### src/rtl/control_pkg.sv
// Shared encodings for the multicycle MIPS control unit: state codes,
// ALU operation codes, instruction field values and datapath select constants.
package control_pkg;

  typedef enum logic [7:0] {
    S_RESET     = 8'd0,
    S_FETCH1    = 8'd1,
    S_FETCH2    = 8'd2,
    S_FETCH3    = 8'd3,
    S_DECODE    = 8'd4,
    S_R_EXEC    = 8'd5,
    S_R_WB      = 8'd6,
    S_MEM_ADDR  = 8'd7,
    S_LW_READ   = 8'd8,
    S_LW_WAIT   = 8'd9,
    S_LW_MDR    = 8'd10,
    S_LW_WB     = 8'd11,
    S_SW_WRITE  = 8'd12,
    S_BRANCH    = 8'd13,
    S_JUMP      = 8'd14,
    S_ADDI_EXEC = 8'd15,
    S_I_WB      = 8'd16,
    S_EXC_EPC   = 8'd17,
    S_EXC_PC    = 8'd18
  } state_t;

  localparam logic [2:0] ALU_LOAD = 3'b000;
  localparam logic [2:0] ALU_ADD  = 3'b001;
  localparam logic [2:0] ALU_SUB  = 3'b010;
  localparam logic [2:0] ALU_AND  = 3'b011;

  localparam logic [5:0] OP_RTYPE = 6'h00;
  localparam logic [5:0] OP_J     = 6'h02;
  localparam logic [5:0] OP_BEQ   = 6'h04;
  localparam logic [5:0] OP_BNE   = 6'h05;
  localparam logic [5:0] OP_ADDI  = 6'h08;
  localparam logic [5:0] OP_LW    = 6'h23;
  localparam logic [5:0] OP_SW    = 6'h2B;

  localparam logic [5:0] FN_ADD = 6'h20;
  localparam logic [5:0] FN_SUB = 6'h22;
  localparam logic [5:0] FN_AND = 6'h24;

  localparam logic [1:0] PCSRC_ALU    = 2'b00;
  localparam logic [1:0] PCSRC_ALUOUT = 2'b01;
  localparam logic [1:0] PCSRC_JUMP   = 2'b10;
  localparam logic [1:0] PCSRC_EXC    = 2'b11;

  localparam logic [1:0] SRCB_B      = 2'b00;
  localparam logic [1:0] SRCB_FOUR   = 2'b01;
  localparam logic [1:0] SRCB_IMM    = 2'b10;
  localparam logic [1:0] SRCB_IMM_SH = 2'b11;

  localparam logic IORD_PC     = 1'b0;
  localparam logic IORD_ALUOUT = 1'b1;

endpackage

### src/rtl/control_unit.sv
// Multicycle MIPS control unit: Moore FSM with one state per datapath cycle,
// plus the conditional-branch PC_load term that depends on Zero.
module control_unit
  import control_pkg::*;
#(
  parameter logic [31:0] EXC_VECTOR = 32'h0000_00FF
) (
  input  logic       Clk,
  input  logic       Reset,
  input  logic [5:0] Opcode,
  input  logic [5:0] Funct,
  input  logic       Zero,
  input  logic       Overflow,
  output logic       PC_load,
  output logic       IorD,
  output logic       wr,
  output logic       IRWrite,
  output logic       MDR_load,
  output logic       AB_load,
  output logic       AluOut_load,
  output logic       EPC_load,
  output logic       RegWrite,
  output logic       RegDst,
  output logic       MemtoReg,
  output logic       ALUSrcA,
  output logic [1:0] ALUSrcB,
  output logic [2:0] ALUOp,
  output logic [1:0] PCSource,
  output logic [7:0] Estado
);

  // The datapath muxes this vector in when PCSource=11; a zero vector would
  // make an exception indistinguishable from a reset restart.
  if (EXC_VECTOR == 32'h0) begin : g_vector_check
    $error("EXC_VECTOR must differ from the reset PC");
  end

  state_t state;
  state_t next_state;

  always_ff @(posedge Clk or posedge Reset) begin
    if (Reset) state <= S_RESET;
    else       state <= next_state;
  end

  assign Estado = state;

  always_comb begin
    next_state  = S_RESET;
    PC_load     = 1'b0;
    IorD        = IORD_PC;
    wr          = 1'b0;
    IRWrite     = 1'b0;
    MDR_load    = 1'b0;
    AB_load     = 1'b0;
    AluOut_load = 1'b0;
    EPC_load    = 1'b0;
    RegWrite    = 1'b0;
    RegDst      = 1'b0;
    MemtoReg    = 1'b0;
    ALUSrcA     = 1'b0;
    ALUSrcB     = SRCB_B;
    ALUOp       = ALU_LOAD;
    PCSource    = PCSRC_ALU;
    case (state)
      S_RESET:  next_state = S_FETCH1;
      S_FETCH1: next_state = S_FETCH2;
      S_FETCH2: next_state = S_FETCH3;
      S_FETCH3: begin
        IRWrite    = 1'b1;
        ALUSrcB    = SRCB_FOUR;
        ALUOp      = ALU_ADD;
        PC_load    = 1'b1;
        PCSource   = PCSRC_ALU;
        next_state = S_DECODE;
      end
      S_DECODE: begin
        AB_load     = 1'b1;
        ALUSrcB     = SRCB_IMM_SH;
        ALUOp       = ALU_ADD;
        AluOut_load = 1'b1;
        case (Opcode)
          OP_RTYPE:      next_state = S_R_EXEC;
          OP_LW, OP_SW:  next_state = S_MEM_ADDR;
          OP_BEQ, OP_BNE: next_state = S_BRANCH;
          OP_J:          next_state = S_JUMP;
          OP_ADDI:       next_state = S_ADDI_EXEC;
          default:       next_state = S_EXC_EPC;
        endcase
      end
      S_R_EXEC: begin
        ALUSrcA = 1'b1;
        ALUSrcB = SRCB_B;
        case (Funct)
          FN_ADD: begin
            ALUOp       = ALU_ADD;
            AluOut_load = 1'b1;
            next_state  = Overflow ? S_EXC_EPC : S_R_WB;
          end
          FN_SUB: begin
            ALUOp       = ALU_SUB;
            AluOut_load = 1'b1;
            next_state  = Overflow ? S_EXC_EPC : S_R_WB;
          end
          FN_AND: begin
            ALUOp       = ALU_AND;
            AluOut_load = 1'b1;
            next_state  = S_R_WB;
          end
          default: next_state = S_EXC_EPC;
        endcase
      end
      S_R_WB: begin
        RegWrite   = 1'b1;
        RegDst     = 1'b1;
        next_state = S_FETCH1;
      end
      S_MEM_ADDR: begin
        ALUSrcA     = 1'b1;
        ALUSrcB     = SRCB_IMM;
        ALUOp       = ALU_ADD;
        AluOut_load = 1'b1;
        next_state  = (Opcode == OP_LW) ? S_LW_READ : S_SW_WRITE;
      end
      S_LW_READ: begin
        IorD       = IORD_ALUOUT;
        next_state = S_LW_WAIT;
      end
      S_LW_WAIT: begin
        IorD       = IORD_ALUOUT;
        next_state = S_LW_MDR;
      end
      S_LW_MDR: begin
        IorD       = IORD_ALUOUT;
        MDR_load   = 1'b1;
        next_state = S_LW_WB;
      end
      S_LW_WB: begin
        RegWrite   = 1'b1;
        MemtoReg   = 1'b1;
        next_state = S_FETCH1;
      end
      S_SW_WRITE: begin
        IorD       = IORD_ALUOUT;
        wr         = 1'b1;
        next_state = S_FETCH1;
      end
      S_BRANCH: begin
        ALUSrcA    = 1'b1;
        ALUSrcB    = SRCB_B;
        ALUOp      = ALU_SUB;
        PCSource   = PCSRC_ALUOUT;
        // Mealy term: the branch decision uses Zero from this very cycle.
        PC_load    = (Opcode == OP_BNE) ? ~Zero : Zero;
        next_state = S_FETCH1;
      end
      S_JUMP: begin
        PCSource   = PCSRC_JUMP;
        PC_load    = 1'b1;
        next_state = S_FETCH1;
      end
      S_ADDI_EXEC: begin
        ALUSrcA     = 1'b1;
        ALUSrcB     = SRCB_IMM;
        ALUOp       = ALU_ADD;
        AluOut_load = 1'b1;
        next_state  = Overflow ? S_EXC_EPC : S_I_WB;
      end
      S_I_WB: begin
        RegWrite   = 1'b1;
        next_state = S_FETCH1;
      end
      S_EXC_EPC: begin
        ALUSrcB    = SRCB_FOUR;
        ALUOp      = ALU_SUB;
        EPC_load   = 1'b1;
        next_state = S_EXC_PC;
      end
      S_EXC_PC: begin
        PCSource   = PCSRC_EXC;
        PC_load    = 1'b1;
        next_state = S_FETCH1;
      end
      default: next_state = S_RESET;
    endcase
  end

endmodule

### config.mk
export PLATFORM = asap7
export DESIGN_NAME = control_unit
export DESIGN_NICKNAME = d
export VERILOG_FILES = /design/src/rtl/control_pkg.sv /design/src/rtl/control_unit.sv
export SDC_FILE = /design/constraint.sdc
export NUM_CORES = 1
export LEC_CHECK = 0
export BUFFER_PORTS_ARGS = -buffer_cell BUFx2_ASAP7_75t_R
export CORE_MARGIN = 0.5
export CORE_UTILIZATION = 44
export CORNER = BC
export DETAILED_ROUTE_END_ITERATION = 12
export GPL_TIMING_DRIVEN = 0
export PLACE_DENSITY = 0.73
export SLEW_MARGIN = 20
export SYNTH_ARGS = -nofsm -noshare
export SYNTH_HDL_FRONTEND = slang
export SYNTH_SLANG_ARGS = --single-unit
### constraint.sdc
# times in ps, capacitances in fF
create_clock -name Clk -period 170 [get_ports Clk]
set_input_delay 17 -clock Clk [delete_from_list [all_inputs] [get_ports Clk]]
set_output_delay 17 -clock Clk [all_outputs]
set_load 1 [all_outputs]
==> results of run 1 <==
==> power by group through the flow <==
stage          logic (uW)  registers, uW  clock network [uW]
2_1_floorplan         432           98.2                   0
3_5_place_dp          559            103                   0
5_1_grt              1090           89.2                53.8
6_report             1070           88.2                52.6
3_3_place_gp          554            103                   0
4_1_cts               895           88.4                48.8
==> kinds of logic (layout without fill, tap and decap cells) <==
| logic type | Yosys count | in the layout | synth area share |
|---|---|---|---|
| XOR/XNOR | 4 | 4 | 0.0502 |
| buffers and inverters | 24 | 104 | 0.131 |
| AO/OA/AOI/OAI | 26 | 26 | 0.237 |
| adder cells (fa/ha/maj) | 1 | 1 | 0.0103 |
| flip-flops | 5 | 5 | 0.148 |
| other | 2 | 9 | 0.00685 |
| AND/OR/NAND/NOR | 57 | 57 | 0.416 |
==> worst max-delay path: cells and delay by family (launching register included) <==
kind / cells / cell delay [ps]
DFF: 1 / 49
and+or+nand+nor: 2 / 45
buffers and inverters: 3 / 45
AOI/OAI and AO/OA: 1 / 21
==> area by class of cell <==
class,instances,area (um2),area share
multi-input cells,88,9.80,0.419
repair buffers,77,7.68,0.329
flip-flops and latches,5,1.90,0.0811
plain buffers,10,1.34,0.0574
well taps,38,1.11,0.0474
inverters,13,0.846,0.0362
tie cells,9,0.394,0.0169
clock buffers,4,0.292,0.0125
==> placed cells by master, fill, tap and decap left out, types with 2 or more instances in the layout <==
cell	Yosys	routed
BUFx3_ASAP7_75t_R	2	33
BUFx2_ASAP7_75t_R	7	33
BUFx6f_ASAP7_75t_R	2	18
AND3x1_ASAP7_75t_R	13	12
AND2x4_ASAP7_75t_R	1	8
OR3x1_ASAP7_75t_R	8	8
AO21x1_ASAP7_75t_R	8	8
INVx1_ASAP7_75t_R	9	8
AND2x2_ASAP7_75t_R	13	6
DFFASRHQNx1_ASAP7_75t_R	5	5
TIEHIx1_ASAP7_75t_R	1	5
NOR2x1_ASAP7_75t_R	6	5
BUFx12f_ASAP7_75t_R	0	4
AO221x1_ASAP7_75t_R	4	4
TIELOx1_ASAP7_75t_R	1	4
OR2x2_ASAP7_75t_R	3	3
OR4x1_ASAP7_75t_R	3	3
OA211x2_ASAP7_75t_R	3	3
OA21x2_ASAP7_75t_R	3	3
AO32x1_ASAP7_75t_R	3	3
XOR2x2_ASAP7_75t_R	3	3
BUFx4f_ASAP7_75t_R	0	3
INVx5_ASAP7_75t_R	1	2
AND3x4_ASAP7_75t_R	0	2
AND4x1_ASAP7_75t_R	2	2
OR5x1_ASAP7_75t_R	2	2
NAND2x1_ASAP7_75t_R	2	2
==> per-stage QoR <==
step,utilization,cell area (um2),setup WS [ps]
after global placement,0.616,16.9,-19.4
after detailed placement,0.616,16.9,-19.5
after CTS,0.793,21.8,-29.0
final,0.852,23.4,-37.1
after floorplan,-,13.1,0.833
after global routing,0.852,23.4,-40.9
==> routing by layer <==
metal | share of wire | vias to the layer above | global-route usage
M1 | - | 584 | -
M2 | 0.30 | 811 | 0.266
M3 | 0.53 | 174 | 0.296
M4 | 0.13 | 30 | 0.0337
M5 | 0.035 | 0 | 0.0305
M6 | 0 | 0 | 0
M7 | 0 | - | 0
==> how the worst min path moves through the flow <==
stage                     startpoint        end  slack, ps  depth (start not counted)
final                          Reset  Estado[4]          4                          3
after global routing           Reset  Estado[4]          4                          3
after CTS                      Reset  Estado[0]          6                          3
after detailed placement       Reset  Estado[0]         26                          2
after global placement         Reset  Estado[0]         26                          2
after floorplan                Reset  Estado[0]         15                          1
==> what timing repair did <==
action	CTS	global route
gates resized for setup	43	25
setup buffers	32	7
endpoints found under the setup margin	18	22
pin swaps	16	9
hold buffers	1	0
hold endpoints to repair	5	0
==> metrics.md, run 1 <==
| Metric | Value |
|---|---|
| Result of the run | `complete, but fails checks` |
| Violations in the final reports | `setup timing` |
| Slowest cell delay on critical path | `49 ps` |
| Wire length of the first global-routing pass | `678 um` |
| RSZ-0062 raised after global routing | `yes` |
| Worst-skew pair later-pin latency | `28 ps` |
| Die outline height | `6.39 um` |
| Leading cell types by count after synthesis | `13 x AND2x2_ASAP7_75t_R, 13 x AND3x1_ASAP7_75t_R, 9 x INVx1_ASAP7_75t_R, 8 x AO21x1_ASAP7_75t_R, 8 x OR3x1_ASAP7_75t_R` |
| Worst r2r path cells | `8` |
| Endpoint of the worst register-to-register path | `Estado[0]` |
| Int Pwr | `756 uW` |
| Antenna cell count | `0` |
| Minimum setup slack among reg-to-reg paths | `-19 ps` |
| Number of global-route vias before repair | `1450` |
| GP Congestion | `0.485` |
| Critical path fanouts, max | `3` |
| Mean instance size in the synthesized netlist | `0.107 um2` |
| Total via count after detailed routing | `1599` |
| Aggregate global routing overflow | `0` |
| Yosys reg bits | `5` |
| Cell accounting for the most synthesized area | `DFFASRHQNx1_ASAP7_75t_R` |
| Seq/Total Area, Yosys | `0.148` |
| Max Cap Violations | `0` |
| Router iterations before antenna repair | `2` |
| Relative slew margins | `0.908` |
| Min Tclk post-route | `207 ps` |
| Detail Route M4 WL | `64 um` |
| Total routed wire length on the M2 layer | `145 um` |
| CTS clock-pin slew for the worst setup and hold paths | `10 ps` |
| Area Growth Syn to Fin | `82.9%` |
| Library cells used by synthesis | `37` |
| Inserted Clock Buffers | `3` |
| Final worst-path cycle share | `1.22` |
| CP Launch Point | `Estado[0]` |
| Core region area | `27.4 um2` |
| Total number of placement rows | `19` |
| Worst-Margin Slew | `29.5 ps` |
| Final Hold Viols | `0` |
| Flip-flop count of the largest register after layout | `5` |
| Share of post-route cells with drive strength above 1 | `0.631` |
| Critical Path Source Type | `register` |
| Worst hold margin | `3.54 ps` |
| Async set or reset register ratio after synthesis | `1.00` |
| Post-detail-place hpwl | `253 um` |
| Sort of element at the end of the critical path | `output pin` |
| Antenna viol nets, final | `0` |
| Die W | `6.39 um` |
| Largest net degree at the start of global routing | `10` |
| H-tree Lvls | `1` |
| Clock network power share | `0.044` |
| Power per cell area | `51700 nW/um2` |
| Count of filler cells inserted in the layout | `115` |
| Leakage power | `0.0189 uW` |
| Buffers on Ports | `37` |
| TritonCTS Sinks | `5` |
| Remaining routing DRC violations | `0` |
| Final Routed Wirelength | `483 um` |
| Clock tree from TritonCTS | `built` |
| Max-slew violation total from the final report | `0` |
| Area of the die | `40.8 um2` |
| Max Clk Rate | `4830 MHz` |
| Fraction of post-synthesis cell area in the top cell type by area | `0.148` |
| Initial standard-cell utilization of the core | `0.466` |
| Destination of the critical timing path | `ALUOp[1]` |
| Worst-case setup margin in the final layout | `-37.1 ps` |
| Overall global routing resource usage | `0.130` |
| Synthesized cell area | `12.8 um2` |
| CTS max path bufs | `2` |
| Routed vias/inst | `6.55` |
| Count of non-filler cells in the finished layout | `244` |
| Logic pwr share | `0.883` |
| Final setup skew | `1.02 ps` |
| Maximum vdd ir drop | `25.5 mV` |
| Number of synthesis warnings | `1` |
| Placed Cells | `201` |
| Cell with the largest stage delay on the worst path | `DFFASRHQNx1_ASAP7_75t_R` |
| Setup-failing EPs final | `23` |
| Reg-to-reg critical path startpoint | `Estado[0]` |
| Iteration-0 DRC Markers | `38` |
| Main flop type after synthesis | `DFFASRHQNx1_ASAP7_75t_R` |
| M3 WL | `255 um` |
| Leading post-synthesis cells by cell area | `DFFASRHQNx1_ASAP7_75t_R 15%, AND2x2_ASAP7_75t_R 8.9%, AND3x1_ASAP7_75t_R 8.9%` |
| CP cell instances | `BUFx6f -> BUFx12f -> OR5x1 -> NOR2x1 -> AO32x1 -> BUFx3` |
| Setup TNS after final layout | `-427 ps` |
| Net switching component of the power | `452 uW` |
| Portion of total power attributed to sequential cells | `0.073` |
| Class of the most critical hold timing path | `primary input to asynchronous set/reset pin` |
| Post-detailed-route wirelength per cell | `1.98 um` |
| Required @ worst endpoint | `153 ps` |
| Pwr Total | `1210 uW` |
| Top-level port count | `43` |
| Switching part of the total | `0.374` |
| Buffer type at the clock tree root | `BUFx2_ASAP7_75t_R` |
| NumNets Final | `223` |
| CP Data Arrival Time | `190 ps` |
| Crit Path Category | `register to output pin` |
| Gate count of the mapped netlist | `119` |
Note: power is estimated with default switching activity, not from simulation.
==> run 2, diff against run 1 <==
- CORE_UTILIZATION: 44 -> 40
- CTS_CLUSTER_DIAMETER: not set -> 30
- PLACE_DENSITY: 0.73 -> 0.68
==> metrics.md, run 2 (same netlist as run 1, synthesis figures left out) <==
| Metric | Value |
|---|---|
| Area Growth Syn to Fin | `83.4%` |
| Critical Path Source Type | `register` |
| Worst hold margin | `6.17 ps` |
| Sort of element at the end of the critical path | `output pin` |
| Worst-Margin Slew | `31.9 ps` |
| Inserted Clock Buffers | `3` |
| Setup-failing EPs final | `21` |
| Aggregate global routing overflow | `0` |
| Power per cell area | `51200 nW/um2` |
| Cell class contributing the biggest share of worst-path delay | `buffers and inverters` |
| Final Hold Viols | `0` |
| Min Tclk post-route | `200 ps` |
| Final setup skew | `1.05 ps` |
| Buffers on Ports | `37` |
| Router iterations before antenna repair | `4` |
| Cell with the largest stage delay on the worst path | `DFFASRHQNx1_ASAP7_75t_R` |
| Endpoint of the worst register-to-register path | `Estado[0]` |
| Post-detailed-route wirelength per cell | `1.66 um` |
| Required @ worst endpoint | `153 ps` |
| Die outline height | `6.65 um` |
| Worst-skew pair later-pin latency | `26 ps` |
| Core region area | `30.0 um2` |
| Post-detail-place hpwl | `251 um` |
| Max Cap Violations | `0` |
| Max Clk Rate | `4990 MHz` |
| Setup TNS after final layout | `-318 ps` |
| Placed Cells | `203` |
| NumNets Final | `223` |
| Total routed wire length on the M2 layer | `132 um` |
| M3 WL | `214 um` |
| Worst r2r path cells | `8` |
| Final standard cell area without fillers | `23.4 um2` |
| H-tree Lvls | `1` |
| Largest net degree at the start of global routing | `11` |
| Count of filler cells inserted in the layout | `134` |
| Share of post-route cells with drive strength above 1 | `0.636` |
| Pwr Total | `1200 uW` |
| Total number of placement rows | `20` |
| CTS clock-pin slew for the worst setup and hold paths | `9 ps` |
| Slowest cell delay on critical path | `41 ps` |
| Wire length of the first global-routing pass | `581 um` |
| GP Congestion | `0.475` |
| Post-place instance area | `17.0 um2` |
| CTS max path bufs | `2` |
| Reg-to-reg critical path startpoint | `Estado[0]` |
| Worst path bufs/invs | `3` |
| Detail Route M4 WL | `45 um` |
| Antenna cell count | `0` |
| Overall global routing resource usage | `0.104` |
| Clock tree from TritonCTS | `built` |
| Total via count after detailed routing | `1512` |
| Crit Path Category | `register to output pin` |
| Result of the run | `complete, but fails checks` |
| Initial standard-cell utilization of the core | `0.425` |
| TritonCTS Sinks | `5` |
| CP Data Arrival Time | `183 ps` |
| Top-level port count | `43` |
| Final worst-path cycle share | `1.18` |
| Antenna viol nets, final | `0` |
| Buffer type at the clock tree root | `BUFx2_ASAP7_75t_R` |
| Area of the die | `44.2 um2` |
| Worst-case setup margin in the final layout | `-30.2 ps` |
| RSZ-0062 raised after global routing | `yes` |
| Number of global-route vias before repair | `1331` |
| Count of non-filler cells in the finished layout | `246` |
| Remaining routing DRC violations | `0` |
| Relative slew margins | `0.900` |
| Cell mode on critical path | `BUFx6f_ASAP7_75t_R` |
| Most frequent cells in the layout | `39 x BUFx3_ASAP7_75t_R, 31 x BUFx2_ASAP7_75t_R, 17 x BUFx6f_ASAP7_75t_R, 12 x AND3x1_ASAP7_75t_R, 9 x AND2x4_ASAP7_75t_R` |
| Maximum vdd ir drop | `28.9 mV` |
| Flip-flop count of the largest register after layout | `5` |
| Minimum setup slack among reg-to-reg paths | `-15 ps` |
| CP cell instances | `BUFx6f -> BUFx6f -> NOR2x2 -> AND2x4 -> OR2x2 -> AO221x1 -> BUFx3` |
| Die W | `6.65 um` |
| Violations in the final reports | `setup timing` |
| Routed vias/inst | `6.15` |
| Iteration-0 DRC Markers | `38` |
| Most common cell after layout, fill and taps aside | `BUFx3_ASAP7_75t_R` |
| Leakage power | `0.0187 uW` |
| Final Routed Wirelength | `408 um` |
| Max-slew violation total from the final report | `0` |
| Critical path fanouts, max | `5` |
| Class of the most critical hold timing path | `primary input to asynchronous set/reset pin` |
==> run 2: cell types whose count changed in the layout (fill, tap and decap cells not counted) <==
| cell | change |
|---|---|
| BUFx3_ASAP7_75t_R | +6 |
| BUFx4f_ASAP7_75t_R | -3 |
| BUFx2_ASAP7_75t_R | -2 |
| AND2x2_ASAP7_75t_R | -1 |
| AND2x4_ASAP7_75t_R | +1 |
| BUFx6f_ASAP7_75t_R | -1 |
| INVx5_ASAP7_75t_R | -1 |
| INVx6_ASAP7_75t_R | +1 |
| NOR2x1_ASAP7_75t_R | -1 |
| NOR2x2_ASAP7_75t_R | +1 |
==> run 2: final cells by class <==
| cell class | count | area [um2] | share of cell area |
|---|---|---|---|
| Clock buffer | 4 | 0.292 | 0.0124 |
| Sequential cell | 5 | 1.90 | 0.0809 |
| Tie cell | 9 | 0.394 | 0.0168 |
| Multi-Input combinational cell | 88 | 9.91 | 0.423 |
| Inverter | 13 | 0.860 | 0.0367 |
| Timing Repair Buffer | 77 | 7.57 | 0.323 |
| Tap cell | 40 | 1.17 | 0.0498 |
| Buffer | 10 | 1.34 | 0.0572 |
==> run 2: worst max-delay path by stage <==
stage / from / to / slack, ps / cells past startpoint
6_report: Estado[2] / PC_load / -30 / 7
4_1_cts: Estado[3] / ALUOp[1] / -27 / 6
3_5_place_dp: Estado[2] / ALUOp[0] / -18 / 7
3_3_place_gp: Estado[2] / ALUOp[0] / -18 / 7
2_1_floorplan: Estado[2] / ALUOp[0] / 0.8 / 6
5_1_grt: Estado[2] / PC_load / -35 / 7
==> run 2: layer usage <==
metal | part of all wire | up-vias | track usage
M7 | 0 | - | 0
M6 | 0 | 0 | 0
M1 | - | 584 | -
M3 | 0.52 | 110 | 0.239
M2 | 0.32 | 793 | 0.216
M5 | 0.037 | 0 | 0.0180
M4 | 0.11 | 25 | 0.0292
==> run 2: report_power, final <==
part / leakage [uW] / switching [uW] / internal (uW) / total [uW]
logic: 0.0180 / 410 / 654 / 1060
clock network: 0.000174 / 18.7 / 30.8 / 49.5
registers: 0.000544 / 15.0 / 71.0 / 85.9
==> run 2: what timing repair did <==
action	in CTS	in global routing
setup endpoints to repair	18	21
pin swaps	21	14
hold buffers	1	0
setup buffers	25	14
endpoints found under the hold margin	5	0
resized for setup	45	28
==> run 2: metrics by stage <==
stage	worst slack (ps)	utilization
finish	-30.2	0.780
global route	-35.4	0.780
CTS	-26.8	0.707
detailed placement	-18.1	0.565
global placement	-18.3	0.565
floorplan	0.833	-
==> run 2: worst reg2reg max path, stage by stage (launching register included) <==
cell and delay, ps:
DFFASRHQNx1_ASAP7_75t_R 46, BUFx6f_ASAP7_75t_R 18, BUFx12f_ASAP7_75t_R 14, BUFx6f_ASAP7_75t_R 13, AND2x4_ASAP7_75t_R 16, AND3x1_ASAP7_75t_R 23, BUFx3_ASAP7_75t_R 15, AO211x2_ASAP7_75t_R 15
OR3x2_ASAP7_75t_R 12
==> run 3, diff against run 2 <==
- ABC_AREA: not set -> 1
- PLACE_DENSITY: 0.68 -> 0.66
==> metrics.md, run 3 <==
| Metric | Value |
|---|---|
| Power per cell area | `41200 nW/um2` |
| Simple logic cell fraction of the synthesized area | `0.570` |
| Final Hold Viols | `0` |
| Class of the most critical hold timing path | `primary input to asynchronous set/reset pin` |
| Cell accounting for the most synthesized area | `NOR2x1_ASAP7_75t_R` |
| Total number of placement rows | `22` |
| Total routed wire length on the M2 layer | `111 um` |
| Gate count of the mapped netlist | `135` |
| Most common cell after layout, fill and taps aside | `BUFx3_ASAP7_75t_R` |
| Cell with the largest stage delay on the worst path | `DFFASRHQNx1_ASAP7_75t_R` |
| Buffers on Ports | `38` |
| Core region area | `35.3 um2` |
| Final standard cell area without fillers | `24.4 um2` |
| TritonCTS Sinks | `5` |
| Clock tree from TritonCTS | `built` |
| H-tree Lvls | `1` |
| Seq/Total Area, Yosys | `0.130` |
| Synthesized cell area | `14.6 um2` |
| Worst-skew pair later-pin latency | `26 ps` |
| Min Tclk post-route | `203 ps` |
| Most frequent cells in the layout | `44 x BUFx3_ASAP7_75t_R, 31 x BUFx2_ASAP7_75t_R, 18 x NAND2x1_ASAP7_75t_R, 17 x NOR2x1_ASAP7_75t_R, 15 x INVx1_ASAP7_75t_R` |
| Violations in the final reports | `setup timing` |
| Yosys reg bits | `5` |
| Fraction of post-synthesis cell area in the top cell type by area | `0.150` |
| Buffer type at the clock tree root | `BUFx2_ASAP7_75t_R` |
| Area of the die | `49.4 um2` |
| Antenna viol nets, final | `0` |
| M3 WL | `214 um` |
| Max-slew violation total from the final report | `0` |
| Cell mode on critical path | `INVx3_ASAP7_75t_R` |
| RSZ-0062 raised after global routing | `yes` |
| Worst-case setup margin in the final layout | `-32.8 ps` |
| CTS max path bufs | `2` |
| Post-place instance area | `19.1 um2` |
| Adder and majority cell fraction of the synthesized area | `0` |
| Number of global-route vias before repair | `1330` |
| Share of post-route cells with drive strength above 1 | `0.566` |
| Leading cell types by count after synthesis | `25 x NOR2x1_ASAP7_75t_R, 21 x NAND2x1_ASAP7_75t_R, 18 x INVx1_ASAP7_75t_R, 12 x NAND3x1_ASAP7_75t_R, 10 x OAI21x1_ASAP7_75t_R` |
| Compound-gate portion of the synthesized area | `0.148` |
| Die W | `7.03 um` |
| Aggregate global routing overflow | `0` |
| Remaining routing DRC violations | `0` |
| Leading post-synthesis cells by cell area | `NOR2x1_ASAP7_75t_R 15%, NAND3x1_ASAP7_75t_R 13%, DFFASRHQNx1_ASAP7_75t_R 13%` |
| Final Routed Wirelength | `370 um` |
| Routed vias/inst | `5.40` |
| Mean instance size in the synthesized netlist | `0.108 um2` |
| Library cells used by synthesis | `31` |
| CTS clock-pin slew for the worst setup and hold paths | `9 ps` |
| NumNets Final | `236` |
| Post-detailed-route wirelength per cell | `1.41 um` |
| Maximum vdd ir drop | `8.41 mV` |
| Sort of element at the end of the critical path | `output pin` |
| Setup TNS after final layout | `-347 ps` |
| Final cell utilization of the core | `0.690` |
| Initial standard-cell utilization of the core | `0.412` |
| Slowest cell delay on critical path | `55 ps` |
| Final setup skew | `1.15 ps` |
| CP cell instances | `INVx3 -> NAND3x2 -> INVx3 -> AO21x2 -> OR3x2 -> BUFx3` |
| Top-level port count | `43` |
| Dominant cell by count in the synthesized netlist | `NOR2x1_ASAP7_75t_R` |
| Largest net degree at the start of global routing | `8` |
| Critical Path Source Type | `register` |
| Main flop type after synthesis | `DFFASRHQNx1_ASAP7_75t_R` |
| Total via count after detailed routing | `1421` |
| Main combinational cell family by area after synthesis | `simple AND/OR/NAND/NOR gates` |
| Wire length of the first global-routing pass | `524 um` |
| Required @ worst endpoint | `153 ps` |
| Number of synthesis warnings | `1` |
| Post-detail-place hpwl | `243 um` |
| Final worst-path cycle share | `1.19` |
| Flip-flop count of the largest register after layout | `5` |
| Iteration-0 DRC Markers | `0` |
| Worst-Margin Slew | `42.4 ps` |
| Share of the synthesized netlist area taken by xor and xnor gates | `0.0110` |
| Crit Path Category | `register to output pin` |
| Antenna cell count | `0` |
| Result of the run | `complete, but fails checks` |
| Detail Route M4 WL | `28 um` |
| Critical path fanouts, max | `4` |
| Max Clk Rate | `4930 MHz` |
| Inserted Clock Buffers | `3` |
| CP Data Arrival Time | `186 ps` |
| Worst hold margin | `5.34 ps` |
| Setup-failing EPs final | `21` |
| Leakage power | `0.0177 uW` |
| Router iterations before antenna repair | `1` |
| Async set or reset register ratio after synthesis | `1.00` |
| Die outline height | `7.03 um` |
| Area Growth Syn to Fin | `67.4%` |
| Overall global routing resource usage | `0.0819` |
| Max Cap Violations | `0` |
| Relative slew margins | `0.867` |
| GP Congestion | `0.475` |
[run 3: final cells by class]
type	instances	area (um2)
flip-flops and latches	5	1.90
inverters	24	1.33
clock buffers	4	0.292
multi-input cells	97	12.1
fillers	194	10.9
repair buffers	73	6.37
tie cells	9	0.394
well taps	44	1.28
plain buffers	7	0.729
[run 3: worst max-delay path: cells and delay by family (launching register included)]
kind,cells,cell delay [ps]
AOI/OAI and AO/OA,1,21
buffers and inverters,3,41
DFF,1,55
and+or+nand+nor,2,40
[run 3: kinds of logic (layout without fill, tap and decap cells)]
kind of cell,count (synthesis),in the layout
xor gates and xnor gates,1,1
buffers and inverters,31,108
AOI/OAI and AO/OA,18,18
and+or+nand+nor,78,78
other,2,9
DFF,5,5
[run 3: worst paths after layout]
kind	end	slack, ps	startpoint	cells past startpoint
worst max-delay path	ALUOp[0]	-33	Estado[1]	6
worst min-delay path	Estado[4]	5	Reset	3
worst max register to register	Estado[0]	-16	Estado[1]	9
worst min register to register	Estado[1]	83	Estado[2]	6
max in group asynchronous	Estado[1]	154	Reset	3
min in group Clk	Estado[4]	25	Overflow	5
[run 3: per-layer routing]
layer | up-vias | global-route usage | part of all wire
M1 | 568 | - | -
M2 | 737 | 0.147 | 0.30
M3 | 88 | 0.205 | 0.58
M4 | 28 | 0.0162 | 0.076
M5 | 0 | 0.0218 | 0.043
M6 | 0 | 0 | 0
M7 | - | 0 | 0
[run 3: stage by stage]
step / total power (uW) / cells / setup WS, ps
3_3_place_gp: 649 / 224 / -21.4
2_1_floorplan: 530 / 142 / -1.16
5_1_grt: 1030 / 263 / -37.6
6_report: 1000 / 263 / -32.8
4_1_cts: 909 / 252 / -34.1
3_5_place_dp: 651 / 224 / -21.7
[run 3: report_power, final]
part	total (uW)	switching [uW]	leakage, uW	internal [uW]
clock network	48.2	17.4	0.000174	30.8
logic	866	451	0.0170	415
registers	88.7	16.7	0.000544	72.0
[run 3: timing repair]
| action | 4_1_cts | 5_1_grt |
|---|---|---|
| setup buffers | 23 | 11 |
| setup endpoints to repair | 18 | 22 |
| pin swaps | 12 | 14 |
| gates resized for setup | 31 | 13 |
| endpoints found under the hold margin | 5 | 0 |
| hold buffers | 1 | 0 |
| cloned | 0 | 0 |
